## config.mk

```make
export PLATFORM = ihp-sg13g2
export DESIGN_NAME = regfile_bist_ctrl
export DESIGN_NICKNAME = d
export VERILOG_FILES = /design/src/rtl/regfile_bist_ctrl.sv
export SDC_FILE = /design/constraint.sdc
export NUM_CORES = 1
export LEC_CHECK = 0
export ABC_AREA = 1
export BUFFER_PORTS_ARGS = -buffer_cell sg13g2_buf_2
export CAP_MARGIN = 40
export CORE_MARGIN = 20
export CORE_UTILIZATION = 55
export DETAILED_ROUTE_END_ITERATION = 10
export PLACE_DENSITY_LB_ADDON = 0.12
export SLEW_MARGIN = 10
export SYNTH_ARGS = -nofsm -noshare
export SYNTH_HDL_FRONTEND = slang
export SYNTH_SLANG_ARGS = --single-unit
export TNS_END_PERCENT = 1
```

## constraint.sdc

```tcl
create_clock -name Clk -period 3.2 [get_ports Clk]
set_input_delay 0.48 -clock Clk [delete_from_list [all_inputs] [get_ports Clk]]
set_output_delay 0.48 -clock Clk [all_outputs]
set_load 0.05 [all_outputs]
```

## src/rtl/regfile_bist_ctrl.sv

```systemverilog
`default_nettype none
// ============================================================================
// Module      : regfile_bist_ctrl
// Description : Register-file BIST sequencer. Writes a pattern over
//               FIRST_REG..LAST_REG, reads it back in pairs and reports the
//               result. Define REGFILE_BIST_INVERT_PASS_EN to add a second
//               pass that uses the inverted pattern.
// Revision    : 1.0 - initial release
// ============================================================================
module regfile_bist_ctrl #(
    parameter int unsigned FIRST_REG = 8,
    parameter int unsigned LAST_REG  = 25,
    parameter int unsigned DATA_BASE = 1
) (
    input  logic        Clk,
    input  logic        Reset,
    input  logic        Start,
    input  logic [31:0] ReadData1,
    input  logic [31:0] ReadData2,
    output logic        RegWrite,
    output logic [4:0]  WriteRegister,
    output logic [31:0] WriteData,
    output logic [4:0]  ReadRegister1,
    output logic [4:0]  ReadRegister2,
    output logic        Busy,
    output logic        Done,
    output logic        Pass,
    output logic [5:0]  FailCount,
    output logic [4:0]  FirstFailReg
);

    localparam logic [2:0] S_IDLE   = 3'd0;
    localparam logic [2:0] S_WRITE  = 3'd1;
    localparam logic [2:0] S_RADDR  = 3'd2;
    localparam logic [2:0] S_RCHECK = 3'd3;
    localparam logic [2:0] S_FINISH = 3'd4;

    localparam logic [4:0]  C_FIRST   = 5'(FIRST_REG);
    localparam logic [4:0]  C_LAST    = 5'(LAST_REG);
    localparam logic [31:0] C_FIRST32 = 32'(FIRST_REG);
    localparam logic [31:0] C_BASE    = 32'(DATA_BASE);

    logic [2:0]  state_q, state_d;
    logic [4:0]  idx_q, idx_d;
    logic        inv_q, inv_d;
    logic        regwrite_q, regwrite_d;
    logic [4:0]  wreg_q, wreg_d;
    logic [31:0] wdata_q, wdata_d;
    logic [4:0]  rreg1_q, rreg1_d;
    logic [4:0]  rreg2_q, rreg2_d;
    logic        busy_q, busy_d;
    logic        done_q, done_d;
    logic        pass_q, pass_d;
    logic [5:0]  failcnt_q, failcnt_d;
    logic [4:0]  firstfail_q, firstfail_d;

    logic        w_last_pair;
    logic        w_mis1;
    logic        w_mis2;
    logic [6:0]  w_fail_sum;

    function automatic logic [31:0] pattern(input logic [4:0] idx, input logic inv);
        logic [31:0] v;
        v = {27'd0, idx} - C_FIRST32 + C_BASE;
        return inv ? ~v : v;
    endfunction

    // Register 0 is hardwired to zero in the target file, whatever was written.
    function automatic logic [31:0] expected(input logic [4:0] idx, input logic inv);
        return (idx == 5'd0) ? 32'd0 : pattern(idx, inv);
    endfunction

    assign w_last_pair = (idx_q == C_LAST) || (({1'b0, idx_q} + 6'd1) == {1'b0, C_LAST});

    always_ff @(posedge Clk) begin
        if (Reset) begin
            state_q     <= S_IDLE;
            idx_q       <= 5'd0;
            inv_q       <= 1'b0;
            regwrite_q  <= 1'b0;
            wreg_q      <= 5'd0;
            wdata_q     <= 32'd0;
            rreg1_q     <= 5'd0;
            rreg2_q     <= 5'd0;
            busy_q      <= 1'b0;
            done_q      <= 1'b0;
            pass_q      <= 1'b0;
            failcnt_q   <= 6'd0;
            firstfail_q <= 5'd0;
        end else begin
            state_q     <= state_d;
            idx_q       <= idx_d;
            inv_q       <= inv_d;
            regwrite_q  <= regwrite_d;
            wreg_q      <= wreg_d;
            wdata_q     <= wdata_d;
            rreg1_q     <= rreg1_d;
            rreg2_q     <= rreg2_d;
            busy_q      <= busy_d;
            done_q      <= done_d;
            pass_q      <= pass_d;
            failcnt_q   <= failcnt_d;
            firstfail_q <= firstfail_d;
        end
    end

    always_comb begin
        state_d = state_q;
        idx_d   = idx_q;
        inv_d   = inv_q;
        case (state_q)
            S_IDLE: begin
                if (Start) begin
                    state_d = S_WRITE;
                    idx_d   = C_FIRST;
                    inv_d   = 1'b0;
                end
            end
            S_WRITE: begin
                if (idx_q == C_LAST) begin
                    state_d = S_RADDR;
                    idx_d   = C_FIRST;
                end else begin
                    idx_d = idx_q + 5'd1;
                end
            end
            S_RADDR: state_d = S_RCHECK;
            S_RCHECK: begin
                if (w_last_pair) begin
`ifdef REGFILE_BIST_INVERT_PASS_EN
                    if (!inv_q) begin
                        state_d = S_WRITE;
                        idx_d   = C_FIRST;
                        inv_d   = 1'b1;
                    end else begin
                        state_d = S_FINISH;
                    end
`else
                    state_d = S_FINISH;
`endif
                end else begin
                    state_d = S_RADDR;
                    idx_d   = idx_q + 5'd2;
                end
            end
            S_FINISH: state_d = S_IDLE;
            default:  state_d = S_IDLE;
        endcase
    end

    // Outputs are registered: their next values follow the next state.
    always_comb begin
        w_mis1      = (state_q == S_RCHECK) && (ReadData1 != expected(rreg1_q, inv_q));
        w_mis2      = (state_q == S_RCHECK) && (rreg2_q != rreg1_q)
                      && (ReadData2 != expected(rreg2_q, inv_q));
        w_fail_sum  = {1'b0, failcnt_q} + {6'd0, w_mis1} + {6'd0, w_mis2};
        regwrite_d  = (state_d == S_WRITE);
        busy_d      = (state_d == S_WRITE) || (state_d == S_RADDR) || (state_d == S_RCHECK);
        done_d      = (state_d == S_FINISH);
        wreg_d      = wreg_q;
        wdata_d     = wdata_q;
        rreg1_d     = rreg1_q;
        rreg2_d     = rreg2_q;
        pass_d      = pass_q;
        failcnt_d   = failcnt_q;
        firstfail_d = firstfail_q;

        if (state_d == S_WRITE) begin
            wreg_d  = idx_d;
            wdata_d = pattern(idx_d, inv_d);
        end
        if (state_d == S_RADDR) begin
            rreg1_d = idx_d;
            rreg2_d = (idx_d == C_LAST) ? idx_d : idx_d + 5'd1;
        end

        if ((state_q == S_IDLE) && Start) begin
            failcnt_d   = 6'd0;
            firstfail_d = 5'd0;
        end else if (state_q == S_RCHECK) begin
            failcnt_d = (w_fail_sum > 7'd63) ? 6'd63 : w_fail_sum[5:0];
            if ((failcnt_q == 6'd0) && (w_mis1 || w_mis2)) begin
                firstfail_d = w_mis1 ? rreg1_q : rreg2_q;
            end
        end

        if (state_d == S_FINISH) begin
            pass_d = (failcnt_d == 6'd0);
        end
    end

    assign RegWrite      = regwrite_q;
    assign WriteRegister = wreg_q;
    assign WriteData     = wdata_q;
    assign ReadRegister1 = rreg1_q;
    assign ReadRegister2 = rreg2_q;
    assign Busy          = busy_q;
    assign Done          = done_q;
    assign Pass          = pass_q;
    assign FailCount     = failcnt_q;
    assign FirstFailReg  = firstfail_q;

endmodule
`default_nettype wire

```

# Yosys cells after proc, flatten, opt, wreduce, memory -nomap -nowiden
# Cells that the tools add are included.
[op_classes] reduce_logical=16 bitwise=3 muxes=20 eq_ne=13 n_lt_le_gt_ge=1 add_sub_neg=12
[op_table] operator="$mux W32" count=5
[op_table] operator="$not A32 Y32" count=3
[op_table] operator="$ne A32 B32 Y1" count=2
[op_table] operator="$mux W5" count=5
[op_table] operator="$add A6 B2 Y7 const B" count=3
[op_table] operator="$mux W6" count=3
[op_table] operator="$sub A5 B4 Y6 const B" count=3
[op_table] operator="$pmux W5 S3" count=1
[op_table] operator="$eq A3 B2 Y1 const B" count=4
[op_table] operator="$logic_not A6 Y1" count=2
[op_table] operator="$pmux W3 S4" count=1
[op_table] operator="$add A5 B1 Y5 const B" count=2
[op_table] operator="$eq A5 B5 Y1 const B" count=2
[op_table] operator="$logic_not A5 Y1" count=2
[op_table] operator="$mux W3" count=3
[op_table] operator="$add A6 B1 Y7" count=1
[op_table] operator="$add A7 B1 Y7" count=1
[op_table] operator="$gt A7 B6 Y1 const B" count=1
[op_table] operator="$add A5 B1 Y6 const B" count=1
[op_table] operator="$eq A3 B1 Y1 const B" count=2
[op_table] operator="$eq A6 B5 Y1 const B" count=1
[op_table] operator="$add A5 B2 Y5 const B" count=1
[op_table] operator="$logic_and A1 B1 Y1" count=5
[op_table] operator="$ne A5 B5 Y1" count=1
[op_table] operator="other kinds (6)" count=10
[word_totals] input_bits=67 ff_bits=71 output_inout_bits=62

# Logic depth before layout (Yosys ltp)
# Gate-level depths: netlist (run 1).
[logic_depth] depth_word=14 depth_mapped=21

# Worst setup path before layout (run 1)
# No wires, ideal clock.
[synth_timing] path_kind="flip-flop to flip-flop" start="reg rreg2_q[0] (netlist: ReadRegister2[0])" end="reg pass_q (netlist: Pass)" path_slack_ns=1.441 path_stages_with_launch=21 t_required_ns=3.076 setup_ns=0.124 t_arrival_ns=1.635 path_cell_list="dfrbpq_1 buf_8 nand3_1 buf_2 nand2_1 nand2_1 a21oi_1 nand2_1 nand2_1 nand2_1 nor2_2 nand2_2 nand2_1 nand2_2 a21oi_2 nor2b_1 nand2_1 nand2_1 nor3_2 nand2_1 a21oi_2"
[synth_via] elab_chain_cells=13
[synth_lines] element="from (decl)" line_no="50" rtl="logic [4:0] rreg2_q, rreg2_d;"
[synth_lines] element="from (signal assigned)" line_no="98" rtl="rreg2_q <= rreg2_d;"
[synth_lines] element="$sub A5 B4 Y6" line_no="64" rtl="v = {27'd0, idx} - C_FIRST32 + C_BASE;"
[synth_lines] element="$add A6 B2 Y7" line_no="64"
[synth_lines] element="$not A32 Y32" line_no="65" rtl="return inv ? ~v : v;"
[synth_lines] element="$mux W32" line_no="65"
[synth_lines] element="$mux W32" line_no="70" rtl="return (idx == 5'd0) ? 32'd0 : pattern(idx, inv);"
[synth_lines] element="$ne A32 B32 Y1" line_no="155" rtl="&& (ReadData2 != expected(rreg2_q, inv_q));"
[synth_lines] element="$logic_and A1 B1 Y1 *" line_no="155"
[synth_lines] element="$add A7 B1 Y7 *" line_no="156" rtl="w_fail_sum = {1'b0, failcnt_q} + {6'd0, w_mis1} + {6'd0, w_mis2};"
[synth_lines] element="$gt A7 B6 Y1" line_no="181" rtl="failcnt_d = (w_fail_sum > 7'd63) ? 6'd63 : w_fail_sum[5:0];"
[synth_lines] element="$mux W6 *" line_no="181"
[synth_lines] element="$mux W6 *" line_no="180" rtl="end else if (state_q == S_RCHECK) begin"
[synth_lines] element="$mux W6 *" line_no="177" rtl="if ((state_q == S_IDLE) && Start) begin"
[synth_lines] element="$logic_not A6 Y1 *" line_no="188" rtl="pass_d = (failcnt_d == 6'd0);"
[synth_lines] element="to (signal assigned)" line_no="101" rtl="pass_q <= pass_d;"
[synth_lines] element="to (decl)" line_no="53" rtl="logic pass_q, pass_d;"
# Mark *: on every way between the ends. The rest lies on a longest branch, timed or not.
# A chain may end at the register's enable or synchronous reset.

# Worst setup path in the final report (run 1)
[layout_timing] start="reg rreg2_q[1] (netlist: ReadRegister2[1])" end="reg pass_q (netlist: Pass)"
# The elaborated chain is that of the path after synthesis.

==> impl_metrics.csv, run 1 <==
group,metric,value,unit
outcome,status,"finished clean",
route,wl_metal2,8090,µm
yosys,yosysWarnings,1,
power,p_leak,229,nW
layout,design_area,7470,µm²
job,drv_cap,0,
route,wl_metal3,5080,µm
grt,grt_pass1_vias,3466,
layout,areaGrowthSynthToFinish,22.3,%
grt,grt_max_degree,9,
clocking,cts_buffers,9,
floorplan,die_x,145,µm
yosys,synth_flop_cell,"dfrbpq_1",
clocking,cts_max_path_buffers,2,
clocking,cts_hold_buf,0,
timing,finalMaxSlewViolations,0,
setup_path,cpMaxStageDelayCell,"dfrbpq_1",
clocking,cts_tree,"built",
timing,rsz0062_at_grt,"no",
placement,gp_congestion,0.521,
grt,metal4_usage,0,%
yosys,syn_inst,519,
clocking,post-cts-setup-buffer-count,0,
setup_path,cp_top_family,"simple AND/OR/NAND/NOR gates",
power,powerDensity,165,nW/µm²
route,wl_metal4,329,µm
floorplan,start_util,56.9,%
floorplan,die_y,145,µm
min_path,hp-class,"flip-flop to flip-flop",
yosys,syn_area,6110,µm²
yosys,netlist_top_cells_area,"dfrbpq_1 35%, nand2_1 15%, nor2_1 8.8%",
grt,metal2_usage,24.1,%
setup_path,path_buf_inv,2,
placement,numPortBuffers,128,
setup_path,arrival,2.06,ns
timing,fmax,514,MHz
floorplan,num_rows,27,
timing,setup_viol,0,
timing,slew_headroom,86.5,%
grt,grt_antenna_before_repair,0,
power,vdd_ir_drop_max,2390,µV
floorplan,dieArea,21100,µm²
clocking,cts_root_buf,"buf_4",
layout,nFillCells,594,
clocking,cts_max_level,3,
grt,grt-ovfl-total,0,
layout,n_antenna_cell,0,
setup_path,cp-end-kind,"flip-flop",
grt,grt_pass1_wl,21300,µm
setup_path,critPathLaunchType,"flip-flop",
timing,setup-tns-final,0,ns
route,antenna_left,0,
route,viasPerCell,5.19,
clocking,cts_sinks,44,
clocking,path_clk_slew,0.05,ns
route,drtIter0Drc,154,
timing,skew,0.00641,ns
clocking,clock_latency,0.23,ns
setup_path,crit_chain,"inv_1 > nand3_1 > buf_1 > nand2_1 > nand2_1 > nand2_1 > nand2_1 > nor2b_1 > nand2_1 > nor2_2 > nand2_2 > nand2_1 > nand2_2 > a21oi_2 > nor2b_1 > nor2b_1 > nor2_1 > nor3_2 > nand2_1 > a21oi_2",
yosys,synth_cell_types,30,
timing,hold_viol,0,
timing,holdWs,0.307,ns
grt,globalRoutemetal3Util,12.0,%
floorplan,pin_count,129,
placement,hpwlAfterDp,11600,µm
setup_path,worst-path-max-fanout,7,
route,drc,0,
setup_path,max_stage_delay,0.25,ns
route,via_count,3510,
route,first_pass_iters,4,
yosys,netlist.top_cell.by_area,"dfrbpq_1",
timing,period_minus_slack,1.95,ns
setup_path,cp_common_cell,"nand2_1",
grt,gr-usage-all-layers,8.62,%
placement,placed_area,7310,µm²
timing,drv_fanout,0,
setup_path,criticalPathCategory,"flip-flop to flip-flop",
yosys,synth_seq_cells,44,
clocking,postCtsResizedCells,0,
route,wl_per_cell,20.0,µm
grt,grt.busiest_layer,"Metal2",
floorplan,core_region_area,10700,µm²
yosys,synth_top_area_share,35.3,%
route,drt_wl_total,13500,µm
timing,fin_crit_sh,60.8,%
floorplan,nWellTaps,0,
timing,worst_slew_pin_slew,0.338,ns
setup_path,required,3.31,ns
layout,fin_nets,741,
layout,drive_gt1_share,23.8,%
yosys,syn_avg_cell_area,11.8,µm²
yosys,ys_seq_area_share,35.3,%
## cell usage after synthesis, types with 5 or more instances
| master | n |
|---|---|
| inv_1 | 58 |
| nor2_1 | 74 |
| buf_1 | 34 |
| xor2_1 | 6 |
| o21ai_1 | 18 |
| nand3_1 | 33 |
| nand4_1 | 5 |
| dfrbpq_1 | 44 |
| xnor2_1 | 14 |
| nor2_2 | 12 |
| a22oi_1 | 5 |
| nor3_1 | 8 |
| nand2_2 | 5 |
| nand2b_1 | 5 |
| a21oi_1 | 44 |
| nand2_1 | 123 |
## final timing paths
path                                       from                             to  slack (ns)  depth (start not counted)
setup / recovery  ReadRegister2[1]$_SDFFE_PP0P_              Pass$_SDFFE_PP0P_        1.25                         20
hold / removal    WriteRegister[1]$_SDFFE_PP0P_  WriteRegister[1]$_SDFFE_PP0P_        0.31                          2
setup reg to reg  ReadRegister2[1]$_SDFFE_PP0P_              Pass$_SDFFE_PP0P_        1.25                         20
hold reg to reg   WriteRegister[1]$_SDFFE_PP0P_  WriteRegister[1]$_SDFFE_PP0P_        0.31                          2
## worst min-delay path: stages, from the launching register on
cell and delay [ns]:
dfrbpq_1 0.18, nand2_1 0.04, a21oi_1 0.05
## flip-flops by register name (all words and copies together), names as in the netlist, 3 cells and up
name,flops
FailCount,6
FirstFailReg,5
ReadRegister1,5
ReadRegister2,5
WriteData,6
WriteRegister,5
idx_q,5
state_q,3
## per-layer routing
layer	share of wire, %	vias to the layer above
Metal1	-	1919
Metal2	60	1519
Metal3	38	72
Metal4	2.4	0
Metal5	0	-
## through the flow
step / worst slack (ns) / utilization (%) / power [W] / std cells
4_1_cts: 1.28 / 69.6 / 0.00123 / 676
6_report: 1.25 / 69.6 / 0.00123 / 676
2_1_floorplan: 1.44 / - / 0.000934 / 562
3_5_place_dp: 1.25 / 68.2 / 0.00101 / 663
5_1_grt: 1.04 / 69.6 / 0.00127 / 676
3_3_place_gp: 1.31 / 68.2 / 0.00100 / 663
## placed cells by master (no fill, tap or decap), types with 3 or more instances in the layout
cell type / instances
nor2b_1: 4
nand4_1: 5
o21ai_1: 18
nor3_1: 8
nand2b_1: 5
dfrbpq_1: 44
nand3_1: 33
nand2_1: 123
buf_1: 14
a22oi_1: 5
xor2_1: 6
tiehi: 44
a21oi_1: 44
xnor2_1: 14
buf_4: 9
buf_2: 128
nor2_2: 12
nor4_1: 3
nor2_1: 74
inv_1: 62
nand2_2: 5
## cell type report
class | count | area, µm² | share of cell area, %
clock buffers | 9 | 131 | 1.75
clock inverters | 4 | 21.8 | 0.292
inverters | 61 | 341 | 4.57
multi-input cells | 372 | 3240 | 43.3
flip-flops and latches | 44 | 2160 | 28.9
tie cells | 44 | 319 | 4.28
repair buffers | 142 | 1260 | 16.9
## logic make-up (layout without fill, tap and decap cells)
logic type / after synthesis / count (layout) / synth area share (%)
xor gates and xnor gates: 20 / 20 / 4.75
AOI/OAI and AO/OA: 72 / 72 / 11.3
DFF: 44 / 44 / 35.3
other: 1 / 44 / 0.119
buffers and inverters: 102 / 216 / 11.6
and+or+nand+nor: 280 / 280 / 37.0
## where the power goes
group | switching, W | internal, W
combinational | 0.000161 | 0.0000693
sequential | 0.00000623 | 0.000763
clock | 0.000121 | 0.000107
total | 0.000289 | 0.000939
Note: power is estimated with default switching activity, not from simulation.
==> run 2, diff against run 1 <==
--- a/config.mk
+++ b/config.mk
@@ -5,11 +5,11 @@
 export SDC_FILE = /design/constraint.sdc
 export NUM_CORES = 1
 export LEC_CHECK = 0
-export ABC_AREA = 1
+export ABC_AREA = 0
 export BUFFER_PORTS_ARGS = -buffer_cell sg13g2_buf_2
 export CAP_MARGIN = 40
 export CORE_MARGIN = 20
-export CORE_UTILIZATION = 55
+export CORE_UTILIZATION = 53
 export DETAILED_ROUTE_END_ITERATION = 10
 export PLACE_DENSITY_LB_ADDON = 0.12
 export SLEW_MARGIN = 10
==> constraint.sdc (replaced) <==
create_clock -name Clk -period 1.9 [get_ports Clk]
set_input_delay 0.285 -clock Clk [delete_from_list [all_inputs] [get_ports Clk]]
set_output_delay 0.285 -clock Clk [all_outputs]
set_load 0.05 [all_outputs]
==> impl_metrics.csv, run 2 <==
group,metric,value,unit
outcome,status,"finished clean",
placement,gp_congestion,0.499,
placement,hpwlAfterDp,12100,µm
power,internal_power,0.00159,W
setup_path,cp-end-kind,"flip-flop",
timing,fin_crit_sh,95.5,%
power,p_clk_share,18.8,%
route,viasPerCell,5.76,
grt,grt-ovfl-total,0,
grt,grt_pass1_vias,3479,
yosys,syn_inst,464,
power,p_seq_share,62.6,%
route,first_pass_iters,5,
yosys,synth_cell_types,35,
power,comb_power_share,18.6,%
route,antenna_left,0,
clocking,cts_tree,"built",
route,via_count,3616,
clocking,cts_max_level,3,
timing,fmax,551,MHz
placement,placed_area,7450,µm²
setup_path,required,2.00,ns
yosys,synth_comb_area_leader,"simple AND/OR/NAND/NOR gates",
yosys,synthSimpleGateAreaFrac,30.1,%
floorplan,die_y,150,µm
floorplan,dieArea,22500,µm²
timing,drv_fanout,0,
clocking,cts_root_buf,"buf_4",
timing,period_minus_slack,1.81,ns
layout,drive_gt1_share,25.0,%
timing,holdWs,0.204,ns
floorplan,start_util,55.3,%
route,drt_wl_total,14400,µm
timing,slew_headroom,88.4,%
power,p_leak,273,nW
clocking,cts_sinks,44,
yosys,synth_top_area_share,33.6,%
floorplan,die_x,150,µm
route,drtIter0Drc,196,
grt,grt_pass1_wl,22100,µm
layout,design_area,7670,µm²
yosys,synth_flop_cell,"dfrbpq_1",
power,switching_share,23.2,%
clocking,cts_max_path_buffers,2,
yosys,netlist_top_cells_area,"dfrbpq_1 34%, nor2_1 5.1%, a21oi_1 4.8%",
layout,fin_nets,693,
yosys,synth.most_common_cell,"nor2_1",
layout,areaGrowthSynthToFinish,19.7,%
clocking,cts_buffers,9,
power,powerDensity,269,nW/µm²
yosys,netlist.top_cell.by_area,"dfrbpq_1",
yosys,yosysWarnings,1,
timing,finalMaxSlewViolations,0,
floorplan,nWellTaps,0,
job,drv_cap,0,
yosys,synth-compound-area-share,14.2,%
floorplan,pin_count,129,
route,wl_per_cell,22.9,µm
timing,worst_slew_pin_slew,0.291,ns
yosys,synth_seq_cells,44,
timing,skew,0.00370,ns
placement,numPortBuffers,128,
yosys,syn_avg_cell_area,13.8,µm²
setup_path,criticalPathCategory,"flip-flop to flip-flop",
grt,gr-usage-all-layers,8.57,%
yosys,muxShareOfSynthArea,2.83,%
power,p_switching,0.000480,W
yosys,syn_area,6410,µm²
route,drc,0,
floorplan,num_rows,28,
setup_path,worst-path-max-fanout,7,
grt,grt_antenna_before_repair,0,
setup_path,arrival,1.91,ns
layout,n_antenna_cell,0,
clocking,path_clk_slew,0.05,ns
power,vdd_ir_drop_max,3720,µV
yosys,synth_common_cells,"45 x nor2_1, 44 x dfrbpq_1, 42 x buf_1",
grt,grt_max_degree,9,
layout,nFillCells,656,
clocking,clock_latency,0.23,ns
setup_path,critPathLaunchType,"flip-flop",
min_path,hp-class,"primary input to flip-flop",
timing,setup_viol,0,
floorplan,core_region_area,11600,µm²
yosys,ys_seq_area_share,33.6,%
yosys,synthXorXnorAreaFrac,6.34,%
timing,hold_viol,0,
layout,mostFrequentLayoutCell,"buf_2",
layout,layout_common_cells,"133 x buf_2, 44 x tiehi, 44 x nor2_1",
-- run 2: area by class of cell --
type	instances	area, µm²	area share, %
multi-input cells	338	3440	44.9
tie cells	44	319	4.16
clock buffers	9	131	1.70
clock inverters	4	21.8	0.284
flip-flops and latches	44	2160	28.2
inverters	17	92.5	1.21
repair buffers	172	1500	19.6
-- run 2: per-layer routing --
metal	part of all wire [%]	vias to the layer above	global-route usage (%)	wire length (µm)
Metal2	57	1611	23.8	8260
Metal1	-	1902	-	-
Metal3	40	103	11.9	5690
Metal4	3.0	0	0.0417	433
Metal5	0	-	0	0
-- run 2: kinds of logic (layout without fill, tap and decap cells) --
kind of cell | count (synthesis) | in the layout
DFF | 44 | 44
muxes | 10 | 10
buffers and inverters | 81 | 202
other | 1 | 44
xor gates and xnor gates | 28 | 28
and+or+nand+nor | 211 | 211
AOI/OAI and AO/OA | 89 | 89
-- run 2: power by group through the flow --
stage / logic (W) / registers, W / clock network [W]
2_1_floorplan: 0.000224 / 0.00135 / 0
3_3_place_gp: 0.000379 / 0.00131 / 0
3_5_place_dp: 0.000385 / 0.00131 / 0
4_1_cts: 0.000386 / 0.00129 / 0.000396
5_1_grt: 0.000410 / 0.00130 / 0.000429
6_report: 0.000385 / 0.00129 / 0.000387
-- run 2: metrics by stage --
stage	utilization, %	cells	setup slack, ns	total power (W)	TNS (ns)
2_1_floorplan	-	507	0.0142	0.00157	0
3_3_place_gp	64.3	610	0.0350	0.00169	0
3_5_place_dp	64.3	610	-0.0528	0.00170	-0.0837
4_1_cts	65.8	624	0.0191	0.00208	0
5_1_grt	66.2	628	-0.00363	0.00213	-0.00363
6_report	66.2	628	0.0857	0.00207	0
-- run 2: critical path, cell delays in order, from the launching register on --
cell	delay, ns
dfrbpq_1	0.26
nor3_2	0.12
and2_1	0.15
o21ai_1	0.08
a221oi_1	0.17
nor4_2	0.09
buf_2	0.11
a221oi_1	0.24
buf_1	0.20
o21ai_1	0.11
a221oi_1	0.15
-- run 2: path summary, 6_finish.rpt --
| check | slack [ns] | cells past startpoint | start | endpoint |
|---|---|---|---|---|
| worst max-delay path | 0.09 | 10 | ReadRegister1[4]$_SDFFE_PP0P_ | FailCount[4]$_SDFF_PP0_ |
| worst min-delay path | 0.20 | 2 | Reset | WriteRegister[4]$_SDFFE_PP0P_ |
| worst max register to register | 0.09 | 10 | ReadRegister1[4]$_SDFFE_PP0P_ | FailCount[4]$_SDFF_PP0_ |
| worst min register to register | 0.29 | 2 | FirstFailReg[3]$_SDFFE_PP0P_ | FirstFailReg[3]$_SDFFE_PP0P_ |
-- run 2: timing repair --
action,in CTS,in global routing
gates resized for setup,0,7
setup endpoints to repair,1,11
hold buffers,0,0
setup buffers,1,4
pin swaps,1,3
